===== config.mk =====
export PLATFORM = asap7
export DESIGN_NAME = y86_pipe_ctrl
export DESIGN_NICKNAME = d
export VERILOG_FILES = /design/src/rtl/y86_pkg.sv /design/src/rtl/y86_hazard_detect.sv /design/src/rtl/y86_pipe_ctrl.sv
export SDC_FILE = /design/constraint.sdc
export NUM_CORES = 1
export LEC_CHECK = 0
export BUFFER_PORTS_ARGS = -buffer_cell BUFx2_ASAP7_75t_R
export CORE_MARGIN = 2
export CORE_UTILIZATION = 56
export CORNER = TC
export DETAILED_ROUTE_END_ITERATION = 16
export PLACE_DENSITY_LB_ADDON = 0.08
export SYNTH_ARGS = -nofsm -noshare
export SYNTH_HDL_FRONTEND = slang
export SYNTH_SLANG_ARGS = --single-unit

===== constraint.sdc =====
# times in ps, capacitances in fF
create_clock -name clk -period 400 [get_ports clk]
set_input_delay 40 -clock clk [delete_from_list [all_inputs] [get_ports clk]]
set_output_delay 40 -clock clk [all_outputs]
set_load 1 [all_outputs]

===== src/rtl/y86_pkg.sv =====
// Shared Y86-64 encodings and pipeline-control types used by the processor and its control unit.
package y86_pkg;

  localparam logic [3:0] IHALT   = 4'h0;
  localparam logic [3:0] INOP    = 4'h1;
  localparam logic [3:0] IRRMOVQ = 4'h2;
  localparam logic [3:0] IIRMOVQ = 4'h3;
  localparam logic [3:0] IRMMOVQ = 4'h4;
  localparam logic [3:0] IMRMOVQ = 4'h5;
  localparam logic [3:0] IOPQ    = 4'h6;
  localparam logic [3:0] IJXX    = 4'h7;
  localparam logic [3:0] ICALL   = 4'h8;
  localparam logic [3:0] IRET    = 4'h9;
  localparam logic [3:0] IPUSHQ  = 4'hA;
  localparam logic [3:0] IPOPQ   = 4'hB;

  localparam logic [2:0] SAOK = 3'd1;
  localparam logic [2:0] SADR = 3'd2;
  localparam logic [2:0] SINS = 3'd3;
  localparam logic [2:0] SHLT = 3'd4;

  localparam logic [3:0] RESP  = 4'h4;
  localparam logic [3:0] RNONE = 4'hF;

  typedef enum logic [1:0] {RUN, DRAIN, HALTED} ctrlState_t;

  function automatic logic isExc(input logic [2:0] stat);
    return (stat == SADR) || (stat == SINS) || (stat == SHLT);
  endfunction

endpackage


===== src/rtl/y86_hazard_detect.sv =====
// Raw combinational hazard terms for the Y86-64 pipeline, before FSM state overrides.
module y86_hazard_detect
  import y86_pkg::*;
(
  input  logic [3:0] D_icode,
  input  logic [3:0] d_srcA,
  input  logic [3:0] d_srcB,
  input  logic [3:0] E_icode,
  input  logic [3:0] E_dstM,
  input  logic       e_Cnd,
  input  logic [3:0] M_icode,
  input  logic [2:0] m_stat,
  input  logic [2:0] W_stat,
  output logic       lu,
  output logic       retHaz,
  output logic       mis,
  output logic       exc,
  output logic       fStall,
  output logic       dStall,
  output logic       dBubble,
  output logic       eBubble,
  output logic       wStall,
  output logic       setCc
);

  assign lu = ((E_icode == IMRMOVQ) || (E_icode == IPOPQ)) && (E_dstM != RNONE) &&
              ((E_dstM == d_srcA) || (E_dstM == d_srcB));
  assign retHaz = (D_icode == IRET) || (E_icode == IRET) || (M_icode == IRET);
  assign mis    = (E_icode == IJXX) && !e_Cnd;
  assign exc    = isExc(m_stat) || isExc(W_stat);

  assign fStall  = lu | retHaz;
  assign dStall  = lu;
  // A load/use stall holds D, so a pending ret must not also bubble it.
  assign dBubble = mis | (retHaz & ~lu);
  assign eBubble = mis | lu;
  assign wStall  = isExc(W_stat);
  assign setCc   = (E_icode == IOPQ) && !exc;

endmodule


===== src/rtl/y86_pipe_ctrl.sv =====
// Y86-64 pipeline control: hazard overrides, run/drain/halt FSM and saturating perf counters.
module y86_pipe_ctrl
  import y86_pkg::*;
#(
  parameter int CNT_W      = 32,
  parameter int MAX_CYCLES = 0
) (
  input  logic             clk,
  input  logic             rst,
  input  logic [3:0]       D_icode,
  input  logic [3:0]       d_srcA,
  input  logic [3:0]       d_srcB,
  input  logic [3:0]       E_icode,
  input  logic [3:0]       E_dstM,
  input  logic             e_Cnd,
  input  logic [3:0]       M_icode,
  input  logic [2:0]       m_stat,
  input  logic [2:0]       W_stat,
  input  logic [3:0]       W_icode,
  output logic             F_stall,
  output logic             D_stall,
  output logic             W_stall,
  output logic             D_bubble,
  output logic             E_bubble,
  output logic             M_bubble,
  output logic             set_cc,
  output logic             halted,
  output logic [2:0]       cpu_stat,
  output logic             timeout,
  output logic [CNT_W-1:0] cycle_cnt,
  output logic [CNT_W-1:0] retired_cnt,
  output logic [CNT_W-1:0] lu_cnt,
  output logic [CNT_W-1:0] mispred_cnt,
  output logic [CNT_W-1:0] ret_cnt
);

  localparam logic [CNT_W-1:0] WD_LAST = CNT_W'(MAX_CYCLES - 1);

  ctrlState_t state, nextState;
  logic lu, retHaz, mis, exc, fStall, dStall, dBubble, eBubble, wStall, setCc;
  logic wdHit, haltOnStat, haltOnWd, active;

  y86_hazard_detect uHaz (
    .D_icode(D_icode), .d_srcA(d_srcA), .d_srcB(d_srcB),
    .E_icode(E_icode), .E_dstM(E_dstM), .e_Cnd(e_Cnd),
    .M_icode(M_icode), .m_stat(m_stat), .W_stat(W_stat),
    .lu(lu), .retHaz(retHaz), .mis(mis), .exc(exc),
    .fStall(fStall), .dStall(dStall), .dBubble(dBubble),
    .eBubble(eBubble), .wStall(wStall), .setCc(setCc)
  );

  function automatic logic [CNT_W-1:0] satInc(input logic [CNT_W-1:0] v, input logic en);
    return (en && (v != '1)) ? v + CNT_W'(1) : v;
  endfunction

  assign active = (state != HALTED);
  assign wdHit  = (MAX_CYCLES != 0) && (cycle_cnt == WD_LAST);
  assign halted = (state == HALTED);

  always_comb begin
    nextState  = state;
    haltOnStat = 1'b0;
    haltOnWd   = 1'b0;
    unique case (state)
      RUN, DRAIN: begin
        // W_stat exception outranks the watchdog; the watchdog outranks entering DRAIN.
        if (wStall) begin
          nextState  = HALTED;
          haltOnStat = 1'b1;
        end else if (wdHit) begin
          nextState = HALTED;
          haltOnWd  = 1'b1;
        end else if (state == RUN && isExc(m_stat)) begin
          nextState = DRAIN;
        end
      end
      HALTED:  nextState = HALTED;
      default: nextState = RUN;
    endcase
  end

  always_comb begin
    F_stall  = fStall;
    D_stall  = dStall;
    W_stall  = wStall;
    D_bubble = dBubble;
    E_bubble = eBubble;
    M_bubble = exc;
    set_cc   = setCc;
    if (rst) begin
      {F_stall, D_stall, W_stall} = 3'b000;
      {D_bubble, E_bubble, M_bubble} = 3'b111;
      set_cc = 1'b0;
    end else if (state == HALTED) begin
      {F_stall, D_stall, W_stall} = 3'b111;
      {D_bubble, E_bubble, M_bubble} = 3'b011;
      set_cc = 1'b0;
    end else if (state == DRAIN) begin
      M_bubble = 1'b1;
    end
  end

  always_ff @(posedge clk) begin
    if (rst) begin
      state       <= RUN;
      cpu_stat    <= SAOK;
      timeout     <= 1'b0;
      cycle_cnt   <= '0;
      retired_cnt <= '0;
      lu_cnt      <= '0;
      mispred_cnt <= '0;
      ret_cnt     <= '0;
    end else begin
      state <= nextState;
      if (haltOnStat) cpu_stat <= W_stat;
      if (haltOnWd)   timeout  <= 1'b1;
      if (active) begin
        cycle_cnt   <= satInc(cycle_cnt, 1'b1);
        retired_cnt <= satInc(retired_cnt, (W_stat == SAOK) && (W_icode != INOP));
        lu_cnt      <= satInc(lu_cnt, lu);
        mispred_cnt <= satInc(mispred_cnt, mis);
        ret_cnt     <= satInc(ret_cnt, retHaz & ~lu);
      end
    end
  end

endmodule


## Word-level counts from Yosys, hierarchy flattened

Index checks and enable logic that the tools add are counted.

- $lt $le $gt $ge: 0
- Muxes and demuxes: 20
- Div/mod/pow operators: 0
- Multipliers: 0
- Reductions and logical operators: 28
- Bitwise gates (word level): 5
- $add $sub $neg: 5
- Shift-type cells: 0
- Equal/unequal tests: 27

Operators by type and width:

| cell | count |
|---|---|
| $add 32x1->32 const B | 5 |
| $ne 32x32->1 const B | 5 |
| $mux 1 | 17 |
| $eq 4x4->1 const B | 4 |
| $eq 3x2->1 const B | 4 |
| $eq 4x3->1 const B | 3 |
| $logic_and 1x1->1 | 10 |
| $reduce_and 2->1 | 5 |
| $logic_or 1x1->1 | 9 |
| $eq 4x4->1 | 2 |
| $eq 3x3->1 const B | 2 |
| $mux 2 | 2 |
| $ne 4x1->1 const B | 1 |
| $ne 4x4->1 const B | 1 |
| $pmux 2 s2 | 1 |
| $eq 3x1->1 const B | 1 |
| $ne 3x3->1 const B | 1 |
| $or 1x1->1 | 3 |
| $eq 2x1->1 const B | 1 |
| $eq 2x2->1 const B | 1 |
| $logic_not 1->1 | 2 |
| $logic_not 2->1 | 1 |
| $ne 2x2->1 const B | 1 |
| $reduce_or 2->1 | 1 |
| other kinds (2) | 2 |

- Memories kept: 0
- Register bits after elaboration: 165
- Bits in writable memories: 0
- Word-level logic and storage cells: 92
- Bits in read-only memories: 0
- Bits in latches: 0
- Output and inout port bits: 172

## Longest topological paths before layout

Gate-level depths: netlist of run 1.

- Depth in word-level cells: 9
- Mapped depth: 8
- Depth with buffers taken out: 7

## Modules after synthesis

Synthesis of run 1 repeated with hierarchy kept, for this count alone.

- Cell total of the unflattened synthesis: 1,050
- Area, all modules: 128.552 um^2

Modules (own cells, without submodules):

| module | seq. area each (um^2) | instances | area an instance (um^2) | cells an instance |
|---|---|---|---|---|
| y86_pipe_ctrl | 48.114 | 1 | 123.697 | 1,000 |
| y86_hazard_detect | 0.000 | 1 | 4.855 | 50 |

## Worst setup path after synthesis of run 1

No wires, ideal clock.

- Path type: register -> register
- Start: register ret_cnt[0]
- End: register ret_cnt[31]
- Setup slack: 43.4 ps
- Buffers on the path: 1
- Data required time: 378.4 ps
- Data arrival time: 335.0 ps
- Cell stages (with the launch flop): 8
- Cells stage by stage: DFFHQNx1 > OR5x1 > BUFx3 > OR4x2 > OR3x1 > OR3x2 > OR5x1 > AOI21x1

- Longest elaborated chain between the ends: 3
- Elaborated cells between the ends (all ways): 4

RTL lines:

| what | line | text |
|---|---|---|
| start, declared | y86_pipe_ctrl.sv:34 | `output logic [CNT_W-1:0] ret_cnt` |
| start signal, assigned | y86_pipe_ctrl.sv:122 | `ret_cnt <= satInc(ret_cnt, retHaz & ~lu);` |
| parallel branches: the longest is 3 deep, another holds $add 32x1->32 | n/a |  |

Parallel ways; which one is timed is not known.
A chain may end at the register's enable or synchronous reset.

## Final worst setup path of run 1

- Start: register state[1]
- End: output port set_cc

- Longest elaborated chain between the ends: 3

RTL lines:

| what | line | text |
|---|---|---|
| start, declared | y86_pipe_ctrl.sv:39 | `ctrlState_t state, nextState;` |
| start signal, assigned | y86_pipe_ctrl.sv:114 | `state <= nextState;` |
| $eq 2x2->1 | y86_pipe_ctrl.sv:94 | `end else if (state == HALTED) begin` |
| $mux 1 | y86_pipe_ctrl.sv:94 |  |
| $mux 1 | y86_pipe_ctrl.sv:90 | `if (rst) begin` |
| end, declared | y86_pipe_ctrl.sv:26 | `output logic set_cc,` |

No other way between the ends.

==> results.txt, run 1 <==
The average via count per standard cell is 7.25. The worst path uses 95.9% of the clock period. The count of input and output buffers came out at 207. The slew at the pin closest to its max-slew limit came out at 140 ps. The library cell with the largest summed area after synthesis is DFFHQNx1.

The maximum clock path buffer count came out at 2. The starting density of the core came out at 57.2%. The final route contains 9,990 vias. The number of levels in the clock H-tree is 4. The nature of the critical path endpoint is an output pin. The average cell area after synthesis came out at 0.122 um2. After detailed routing, the average wire length per cell comes to 2.12 um. The first-pass GRT wire length is 4590 um.

The sequential fraction of the synthesis area came out at 37.7%. The HPWL reported at the end of detailed placement is 2280 um. The top routing layer in use is M5. The portion of total power attributed to combinational logic is 6.1%. The x dimension of the die is 19.1 um. Of the total power, registers draw 49.3%. The run finished with clean final reports. After filler insertion, the fill cell instance count of the layout stands at 1,272. The count of pins on the block boundary came out at 209. The number of cells produced by synthesis came out at 1,046. The top cell type by area accounts for 37.7% of the synthesized area. Across the routed clock network, the largest skew measured is 7.39 ps. STA puts the critical path data arrival time at 344 ps.

Routability-driven placement finished with a final weighted congestion of 0.574. The wire length the detailed router placed on M2 is 1150 um. The DRC violations left is 0. The final setup violation count is 0. The switching power is 0.258 mW.

After detailed routing, the M4 layer carries 352 um of wire. The share of power burned in the clock network came out at 44.6%. Among all flip-flop cells after synthesis, the most frequent one is DFFHQNx1.

The synthesis-stage register bit count came out at 165. The share of final-layout standard cells stronger than drive strength 1 came out at 33.6%. Counting every sink on the clock net gives 165. The relative area change from synthesis to final layout came out at 18.7%.

The net switching share of the total power is 25.7%. For this run, the number of Yosys warnings is 1. Setup repair after global routing left no endpoint under its margin. The number of buffers created by CTS came out at 17.

Yosys attributes the largest share of cell area to DFFHQNx1 38%, INVx1 6.7%, OR3x1 5.5%, OR4x1 5.4%, AND3x1 5.3%. The floorplan step defined a die boundary enclosing 364 um2. The clock reaches the later pin of the worst-skew pair after 87 ps.

The final number of max-transition violations came to 0. Entering global routing, the biggest net connects 96 pins. The highest clock rate came out at 2610 MHz. For this block, the initial DRC count from the detailed router was 224.

STA puts the critical path data required time at 360 ps. The minimum clock period came out at 384 ps. Dividing total power by cell area gives a power density of 6630 mW/mm2. Across the VDD grid, the largest voltage drop is 3.19 mV. The tool flagged a number of max-cap violations equal to 0.

The worst hold path belongs to the class input pin to flop. The count of antenna diodes in the layout came out at 0. The count of non-filler cells in the finished layout came out at 1,378. The unique cell type count in the Yosys netlist is 36. After floorplanning, the core was sized to cover 223 um2. For this run, the post-layout net count is 1,292. The cell area that synthesis handed to floorplanning was 128 um2. In this run the static leakage power is 147 nW.

The number of failing hold endpoints at the final stage was 0. The tree is rooted in a BUFx4. For this run, the total global-route usage over all layers was measured as 9.49%. The number of global-route vias before repair is 9,066. The worst setup path is launched from a flop.

The worst pin sits at a relative slew slack of 56.3%. The antenna violation net count after detailed routing is 0. The synthesized net count is 1,083.

The routed length on M3 is 1310 um. The number of optimization iterations in the first detailed-route pass is 4. TritonCTS built the clock tree. The height of the die is 19.1 um.

The path type of the worst setup path is flop to output pin. Row generation in the floorplan step produced 55 rows. Cell internal power was estimated by the tool at 0.745 mW.

The overall overflow remaining after global route came out at 0. The clock slew at the register clock pins of the worst setup and hold paths is 17 ps. The async set-reset flop share out of synthesis came out at 0%. The number of cells in the design after placement is 1,342. The total routed wirelength came out at 2930 um. Adding up every negative setup slack in the final design gives 0 ps. The critical-path maximum fanout came out at 6.
[synthesized netlist by cell type, drive strengths merged (10+ instances only)]
cell,count
INV,196
DFFHQN,165
OR3,81
AND3,77
OR4,72
BUF,43
NAND2,41
AND2,40
AO21,39
OAI21,38
XNOR2,34
NOR2,32
OR5,30
OR2,28
AND4,20
OA211,20
AOI21,17
NOR3,15
OA21,14
AND5,10
AOI211,10
[power by group through the flow]
stage / Combinational (mW) / Sequential, mW / Clock [mW]
2_1_floorplan: 0.0433 / 0.513 / 0
3_3_place_gp: 0.0603 / 0.513 / 0
3_5_place_dp: 0.0605 / 0.513 / 0
4_1_cts: 0.0613 / 0.496 / 0.451
5_1_grt: 0.0648 / 0.495 / 0.466
6_report: 0.0613 / 0.495 / 0.447
[state kept, by name, indices dropped and copies added (netlist names)]
| name | count |
|---|---|
| cpu_stat | 3 |
| cycle_cnt | 32 |
| lu_cnt | 32 |
| mispred_cnt | 32 |
| ret_cnt | 32 |
| retired_cnt | 32 |
| state | 2 |
[cells in the final DEF, fill, tap and decap left out, types with 28 or more instances in the layout]
| cell | count |
|---|---|
| AND2x2 | 40 |
| AND3x1 | 77 |
| AO21x1 | 38 |
| BUFx2 | 210 |
| DFFHQNx1 | 165 |
| INVx1 | 193 |
| NAND2x1 | 40 |
| NOR2x1 | 32 |
| OAI21x1 | 38 |
| OR2x2 | 28 |
| OR3x1 | 80 |
| OR4x1 | 68 |
| OR5x1 | 28 |
| XNOR2x2 | 34 |
[worst max-delay path, stage by stage (launching register included)]
cell	delay (ps)
DFFHQNx1	70
INVx2	23
NAND2x1	24
BUFx3	31
AND4x1	39
AND5x1	47
BUFx2	23
[cell families (layout without fill, tap and decap cells)]
| family | after synthesis | after routing | synth area share [%] |
|---|---|---|---|
| buffers and inverters | 239 | 461 | 9.24 |
| other | 1 | 1 | 0.0343 |
| DFF | 165 | 165 | 37.7 |
| xor gates and xnor gates | 42 | 42 | 5.28 |
| AOI/OAI and AO/OA | 151 | 151 | 14.0 |
| and+or+nand+nor | 448 | 448 | 33.7 |
[final cells by class]
class / instances / area (um2) / area share [%]
well taps: 110 / 3.21 / 2.12
multi-input cells: 641 / 67.7 / 44.7
flip-flops and latches: 165 / 48.1 / 31.8
tie cells: 1 / 0.0437 / 0.0289
clock inverters: 13 / 2.35 / 1.55
clock buffers: 19 / 3.92 / 2.59
repair buffers: 233 / 17.5 / 11.6
inverters: 196 / 8.63 / 5.70
[final timing paths]
check	from	to	slack [ps]	depth (start not counted)
hold reg to reg	mispred_cnt[31]	mispred_cnt[31]	56	1
setup / recovery	state[1]	set_cc	16	6
setup reg to reg	retired_cnt[1]	retired_cnt[24]	41	5
hold / removal	W_stat[2]	state[1]	4	4
[repair_timing]
item | 4_1_cts | 5_1_grt
hold buffers | 2 | 1
gates resized for setup | 2 | 0
setup buffers | 0 | 1
hold endpoints to repair | 2 | 1
endpoints found under the setup margin | 1 | 2
[layer usage]
metal | track usage (%) | vias up
M7 | 0 | -
M6 | 0 | 0
M5 | 2.49 | 0
M4 | 4.08 | 129
M3 | 17.8 | 619
M2 | 22.1 | 5235
M1 | - | 4007
[per-stage QoR]
stage	hold WS, ps	utilization (%)	power (mW)	setup slack (ps)	cell area (um2)
6_report	4.32	67.9	1.00	16.5	151
5_1_grt	1.40	67.9	1.03	1.55	151
4_1_cts	0.597	67.9	1.01	9.97	151
3_5_place_dp	56.6	64.9	0.574	44.3	145
3_3_place_gp	55.5	64.9	0.574	48.3	145
2_1_floorplan	53.2	-	0.556	43.4	128
Power figures use the tool's default switching activity.
==> run 2, diff against run 1 <==
GPL_TIMING_DRIVEN = 0   (was default)
==> results.txt, run 2 (synthesized netlist as in run 1, its figures left out) <==
The worst slew margin relative to its limit came to 72.1% (+16 points). Setup repair after global routing left no endpoint under its margin. The cell area reported after detailed placement is 146 um2 (+0.69%). The final worst-path setup slack came out at 23.2 ps (+6.68 ps).

The number of failing hold endpoints at the final stage is 0 (unchanged). The routability congestion estimate from global placement is 0.592 (+3.1%). The count of max-cap constraint violations was 0 (unchanged).

The power per cell area is 6490 mW/mm2 (-2.1%). The worst reg-to-reg path cell count came out at 7 (+2). The number of optimization iterations in the first detailed-route pass came out at 4 (unchanged).

The startpoint identified for the worst register-to-register timing path is ret_cnt[0]. The path type of the worst setup path is flop to flop. The average via count per standard cell came out at 7.31 (+0.77%). The highest metal layer carrying signal wires in the routed design is M5. The floorplan core area came out at 223 um2 (unchanged). The x dimension of the die was 19.1 um (unchanged). The slew at the pin closest to its max-slew limit came to 89.3 ps (-50.6 ps). The count of antenna diodes in the layout is 0 (unchanged).

The number of clock sinks seen by CTS was 165 (unchanged). The count of input and output buffers came out at 206 (-0.48%). The placement row count came to 55 (unchanged). The relative area change from synthesis to final layout came out at 19.3%. The minimum clock period is 377 ps (-6.68 ps). STA classifies the critical path startpoint as a flop. The static power due to leakage came out at 146 nW (-0.20%). The iteration-0 DRC count of the detailed router is 277 (+24%). The DRC violations left is 0 (unchanged).

The number of global-route vias before repair is 9,408 (+3.8%). The highest clock rate is 2650 MHz (+1.8%). The insertion delay of the later-clocked pin in the worst-skew pair is 87 ps (about the same).

The clock root buffer is BUFx4. The worst hold path terminates at state[0]. The antenna violation net count after detailed routing is 0 (unchanged). The routed length per placed instance is 2.24 um (+5.2%). In the layout the commonest cells are 247 x BUFx2, 194 x INVx1, 165 x DFFHQNx1. The share of final-layout standard cells stronger than drive strength 1 is 34.6% (+1.0 points). The maximum clock path buffer count is 2 (unchanged).

The wire length the detailed router placed on M2 came to 1200 um (+4.2%). The worst setup timing slack at the placement stage is -8.34 ps (-52.6 ps). The clock slew at the register clock pins of the worst setup and hold paths is 18 ps (about the same). The pin count of the biggest net entering global routing came to 17 (-82%).

The HPWL reported at the end of detailed placement is 2460 um (+7.7%). The worst hold path stage count is 4 (unchanged). The critical path data required time came to 468 ps (+108 ps). The total routing resource utilization after global routing came out at 10.1% (+0.63 points). The total number of nets in the final design came out at 1,312 (+1.5%).

The fraction of the cycle the final worst path needs came to 94.2% (-1.7 points). The worst setup slack for register-to-register paths is 23 ps (-18 ps). The critical-path maximum fanout came out at 8 (+2). The flow ran to the end, and the final reports show no timing, DRC or antenna violations. The path class of the tightest hold or removal check is input pin to flop. The post-route cell area was 152 um2 (+0.49%). The total die area came out at 364 um2 (unchanged).

The maximum vdd ir drop came to 2.72 mV (-15%). The amount of wire on M4 after detailed routing was 391 um (+11%). The final setup violation count came out at 0 (unchanged). The worst endpoint data arrival time is 445 ps (+102 ps). The number of levels in the clock H-tree is 4 (unchanged).

The endpoint identified for the worst register-to-register timing path is ret_cnt[31]. The routed length on M3 came out at 1420 um (+8.4%). The height of the die is 19.1 um (unchanged).

The worst clock skew is 7.35 ps (-0.0420 ps). The overall overflow remaining after global route is 0 (unchanged). The number of buffers created by CTS is 17 (unchanged).

The first-pass GRT wire length is 4840 um (+5.4%). The nature of the critical path endpoint is a flop. The final number of max-transition violations came to 0 (unchanged).

The number of vias in the routed layout is 10,213 (+2.2%). In this run the most critical hold path is launched from m_stat[2]. The total power after layout came to 0.988 mW (-1.6%).

Leaving out fill and tap cells, the most frequent cell in the layout is BUFx2. TritonCTS built the clock tree. The starting density of the core came out at 57.2% (unchanged).

The count of pins on the block boundary came to 209 (unchanged). The total routed wirelength is 3130 um (+6.8%).
## run 2: cell types whose count changed in the layout (fill, tap and decap cells not counted)
cell	delta
BUFx2	+37
BUFx3	-15
INVx8	-3
BUFx10	+1
BUFx24	-1
BUFx4f	-1
BUFx6f	-1
INVx1	+1
INVx3	+1
INVx6	+1
NAND2x1	-1
NAND2x2	+1
## run 2: layout make-up
class                           instances  area [um2]
Multi-Input combinational cell        641        67.7
Inverter                              196        8.60
Clock inverter                         13        2.17
Tie cell                                1      0.0437
Tap cell                              110        3.21
Buffer                                 43        3.19
Sequential cell                       165        48.1
Fill cell                            1272        70.8
Timing Repair Buffer                  210        15.3
Clock buffer                           19        3.78
## run 2: worst max-delay path, cell delays in order (launching register included)
cell	delay [ps]
DFFHQNx1	70
OR5x1	47
BUFx3	26
OR4x2	58
OR3x1	38
OR3x2	50
OR5x1	53
AOI21x1	14
## run 2: through the flow
stage / setup TNS, ps / std cells / util (%) / hold slack [ps]
after floorplan: 0 / 1046 / - / 53.2
after global placement: -10.4 / 1362 / 65.4 / 56.0
after detailed placement: -14.1 / 1362 / 65.4 / 57.5
after CTS: 0 / 1398 / 68.2 / 0.591
after global routing: 0 / 1398 / 68.3 / 0.136
final: 0 / 1398 / 68.3 / 1.97
## run 2: timing repair
action	CTS	global route
resized for setup	2	1
setup endpoints to repair	6	2
endpoints found under the hold margin	3	0
setup buffers	2	0
hold buffers	2	0
pin swaps	1	0
## run 2: layer usage
metal	GRT usage, %	vias up
M1	-	4047
M2	22.8	5386
M3	19.6	651
M4	4.57	129
M5	2.41	0
M6	0	0
M7	0	-
## run 2: worst max path at each step
stage,startpoint,endpoint,slack [ps]
global route,ret_cnt[0],ret_cnt[31],15
detailed placement,state[1],retired_cnt[15],-8
CTS,state[0],D_bubble,11
global placement,state[1],retired_cnt[15],-7
finish,ret_cnt[0],ret_cnt[31],23
floorplan,ret_cnt[0],ret_cnt[31],43
## run 2: power breakdown
group | total [mW] | leakage, nW | switching [mW] | internal, mW
clock network | 0.426 | 7.31 | 0.211 | 0.216
logic | 0.0662 | 103 | 0.0384 | 0.0276
registers | 0.496 | 36.1 | 0.00315 | 0.492
total | 0.988 | 146 | 0.252 | 0.736
==> run 3, diff against run 2 <==
RECOVER_POWER = 50   (was default)
==> results.txt, run 3 (synthesized netlist as in run 1, its figures left out) <==
The critical path goes through OR5x1 > BUFx3 > OR4x2 > OR3x1 > OR3x2 > OR5x1 > AOI21x1. The fraction of the cycle the final worst path needs is 94.2% (about the same). TritonCTS built the clock tree. The post-route cell area was 152 um2 (about the same). The number of optimization iterations in the first detailed-route pass came out at 4 (unchanged). The HPWL reported at the end of detailed placement is 2460 um (unchanged).

The DRC violations left is 0 (unchanged). The antenna violation net count after detailed routing is 0 (unchanged). On the critical path, the stage with the largest delay is an instance of DFFHQNx1. The iteration-0 DRC count of the detailed router is 277 (unchanged). The cell area reported after detailed placement came to 146 um2 (unchanged). The count of pins on the block boundary was 209 (unchanged). The number of global-route vias before repair came out at 9,408 (unchanged). The most frequent standard cell in the layout excluding fill and tap cells is BUFx2. The area of all sequential standard cells is 48.1 um2 (unchanged).

The total number of nets in the final design came out at 1,312 (unchanged). CTS placed an instance of BUFx4 at the clock tree root. The slew at the pin closest to its max-slew limit came out at 90.4 ps (+1.09 ps).

The worst endpoint data arrival time is 445 ps (about the same). The core utilization of the finished layout is 68.2% (about the same). The highest cell delay on the worst timing path is 70 ps (about the same). The critical path data required time came out at 468 ps (about the same). The highest clock rate is 2650 MHz (about the same). The number of buffers created by CTS is 17 (unchanged). The worst slew margin relative to its limit was 71.8% (-0.34 points). The first-pass GRT wire length came out at 4840 um (unchanged). The relative area change from synthesis to final layout came out at 19.3% (about the same).

The library cells used most frequently in the layout, excluding fill and tap cells, are 249 x BUFx2, 194 x INVx1, 165 x DFFHQNx1. The total routing resource utilization after global routing is 10.1% (unchanged). The floorplan core area is 223 um2 (unchanged). The number of levels in the clock H-tree is 4 (unchanged). The flow ran to the end, and the final reports show no timing, DRC or antenna violations. The placement row count came to 55 (unchanged). The x dimension of the die came out at 19.1 um (unchanged). The critical-path maximum fanout is 8 (unchanged). The count of antenna diodes in the layout is 0 (unchanged).

The average via count per standard cell came out at 7.31 (unchanged). The static power due to leakage is 146 nW (about the same). The routability congestion estimate from global placement came out at 0.592 (unchanged).

The number of failing hold endpoints at the final stage came to 0 (unchanged). The cell that appears most often on the critical path is OR5x1. The number of vias in the routed layout is 10,213 (unchanged).

The total routed wirelength is 3120 um (about the same). The area occupied by multi-input gates is 67.7 um2 (unchanged). Setup repair after global routing left no endpoint under its margin. The final setup violation count came out at 0 (unchanged).

The maximum vdd ir drop came out at 2.72 mV (about the same). The nature of the critical path endpoint is a flop. The starting density of the core came out at 57.2% (unchanged).

The final number of max-transition violations came to 0 (unchanged). The worst setup path is launched from a flop. The worst clock skew is 7.36 ps (+0.00274 ps). The number of fill cells in the layout is 1,274 (+0.16%). The worst setup timing slack at the placement stage is -8.34 ps (unchanged).

The final worst hold slack came out at 2.00 ps (+0.0261 ps). The clock slew at the register clock pins of the worst setup and hold paths is 18 ps (about the same). The count of input and output buffers is 206 (unchanged). The pin count of the biggest net entering global routing was 17 (unchanged). In this run the worst hold path is classified as input pin to flop. The insertion delay of the later-clocked pin in the worst-skew pair came to 87 ps (about the same). The maximum clock path buffer count is 2 (unchanged). The total die area is 364 um2 (unchanged). The height of the die is 19.1 um (unchanged). The total power after layout came out at 0.988 mW (about the same). The share of final-layout standard cells stronger than drive strength 1 came out at 34.6% (unchanged). The critical path is of the flop to flop type.

The routed length per placed instance came to 2.23 um (about the same). The final worst-path setup slack came out at 23.1 ps (-0.00620 ps). The count of max-cap constraint violations came out at 0 (unchanged). The minimum clock period is 377 ps (+0.00620 ps). The overall overflow remaining after global route is 0 (unchanged). The power per cell area is 6490 mW/mm2 (about the same). The number of clock sinks seen by CTS is 165 (unchanged).
run 3: cell types whose count changed in the layout (fill, tap and decap cells not counted):
| cell | before | now |
|---|---|---|
| BUFx3 | 6 | 4 |
| BUFx2 | 247 | 249 |
run 3: worst paths after layout:
kind / startpoint / end / slack [ps] / cells after the start
min: m_stat[2] / state[0] / 2 / 4
max reg2reg: ret_cnt[0] / ret_cnt[31] / 23 / 7
min reg2reg: mispred_cnt[31] / mispred_cnt[31] / 56 / 1
max: ret_cnt[0] / ret_cnt[31] / 23 / 7
run 3: worst max-delay path, delay by kind of cell, from the launching register on:
kind,cells,cell delay (ps)
AO/OA/AOI/OAI,1,14
flip-flops,1,70
AND/OR/NAND/NOR,5,246
buffers and inverters,1,26
run 3: per-stage QoR:
stage                     std cells  TNS, ps
final                          1398        0
after global routing           1398        0
after CTS                      1398        0
after detailed placement       1362    -14.1
after global placement         1362    -10.4
after floorplan                1046        0
run 3: routing by layer:
layer | GRT usage (%) | routed length [um]
M7 | 0 | 0
M6 | 0 | 0
M5 | 2.41 | 108
M4 | 4.57 | 389
M3 | 19.6 | 1420
M2 | 22.8 | 1200
run 3: timing repair:
action | in CTS | in global routing
setup endpoints to repair | 6 | 2
pin swaps | 1 | 0
endpoints found under the hold margin | 3 | 0
hold buffers | 2 | 0
setup buffers | 2 | 0
resized for setup | 2 | 1
run 3: area by class of cell:
cell class,instances,area share (%)
Multi-Input combinational cell,641,44.5
Sequential cell,165,31.6
Timing Repair Buffer,210,10.1
Inverter,196,5.65
Clock buffer,19,2.48
Tap cell,110,2.11
Buffer,43,2.09
Clock inverter,13,1.43
Tie cell,1,0.0287
run 3: where the power goes:
group	switching, mW	internal (mW)
logic	0.0385	0.0275
registers	0.00314	0.492
clock network	0.211	0.216
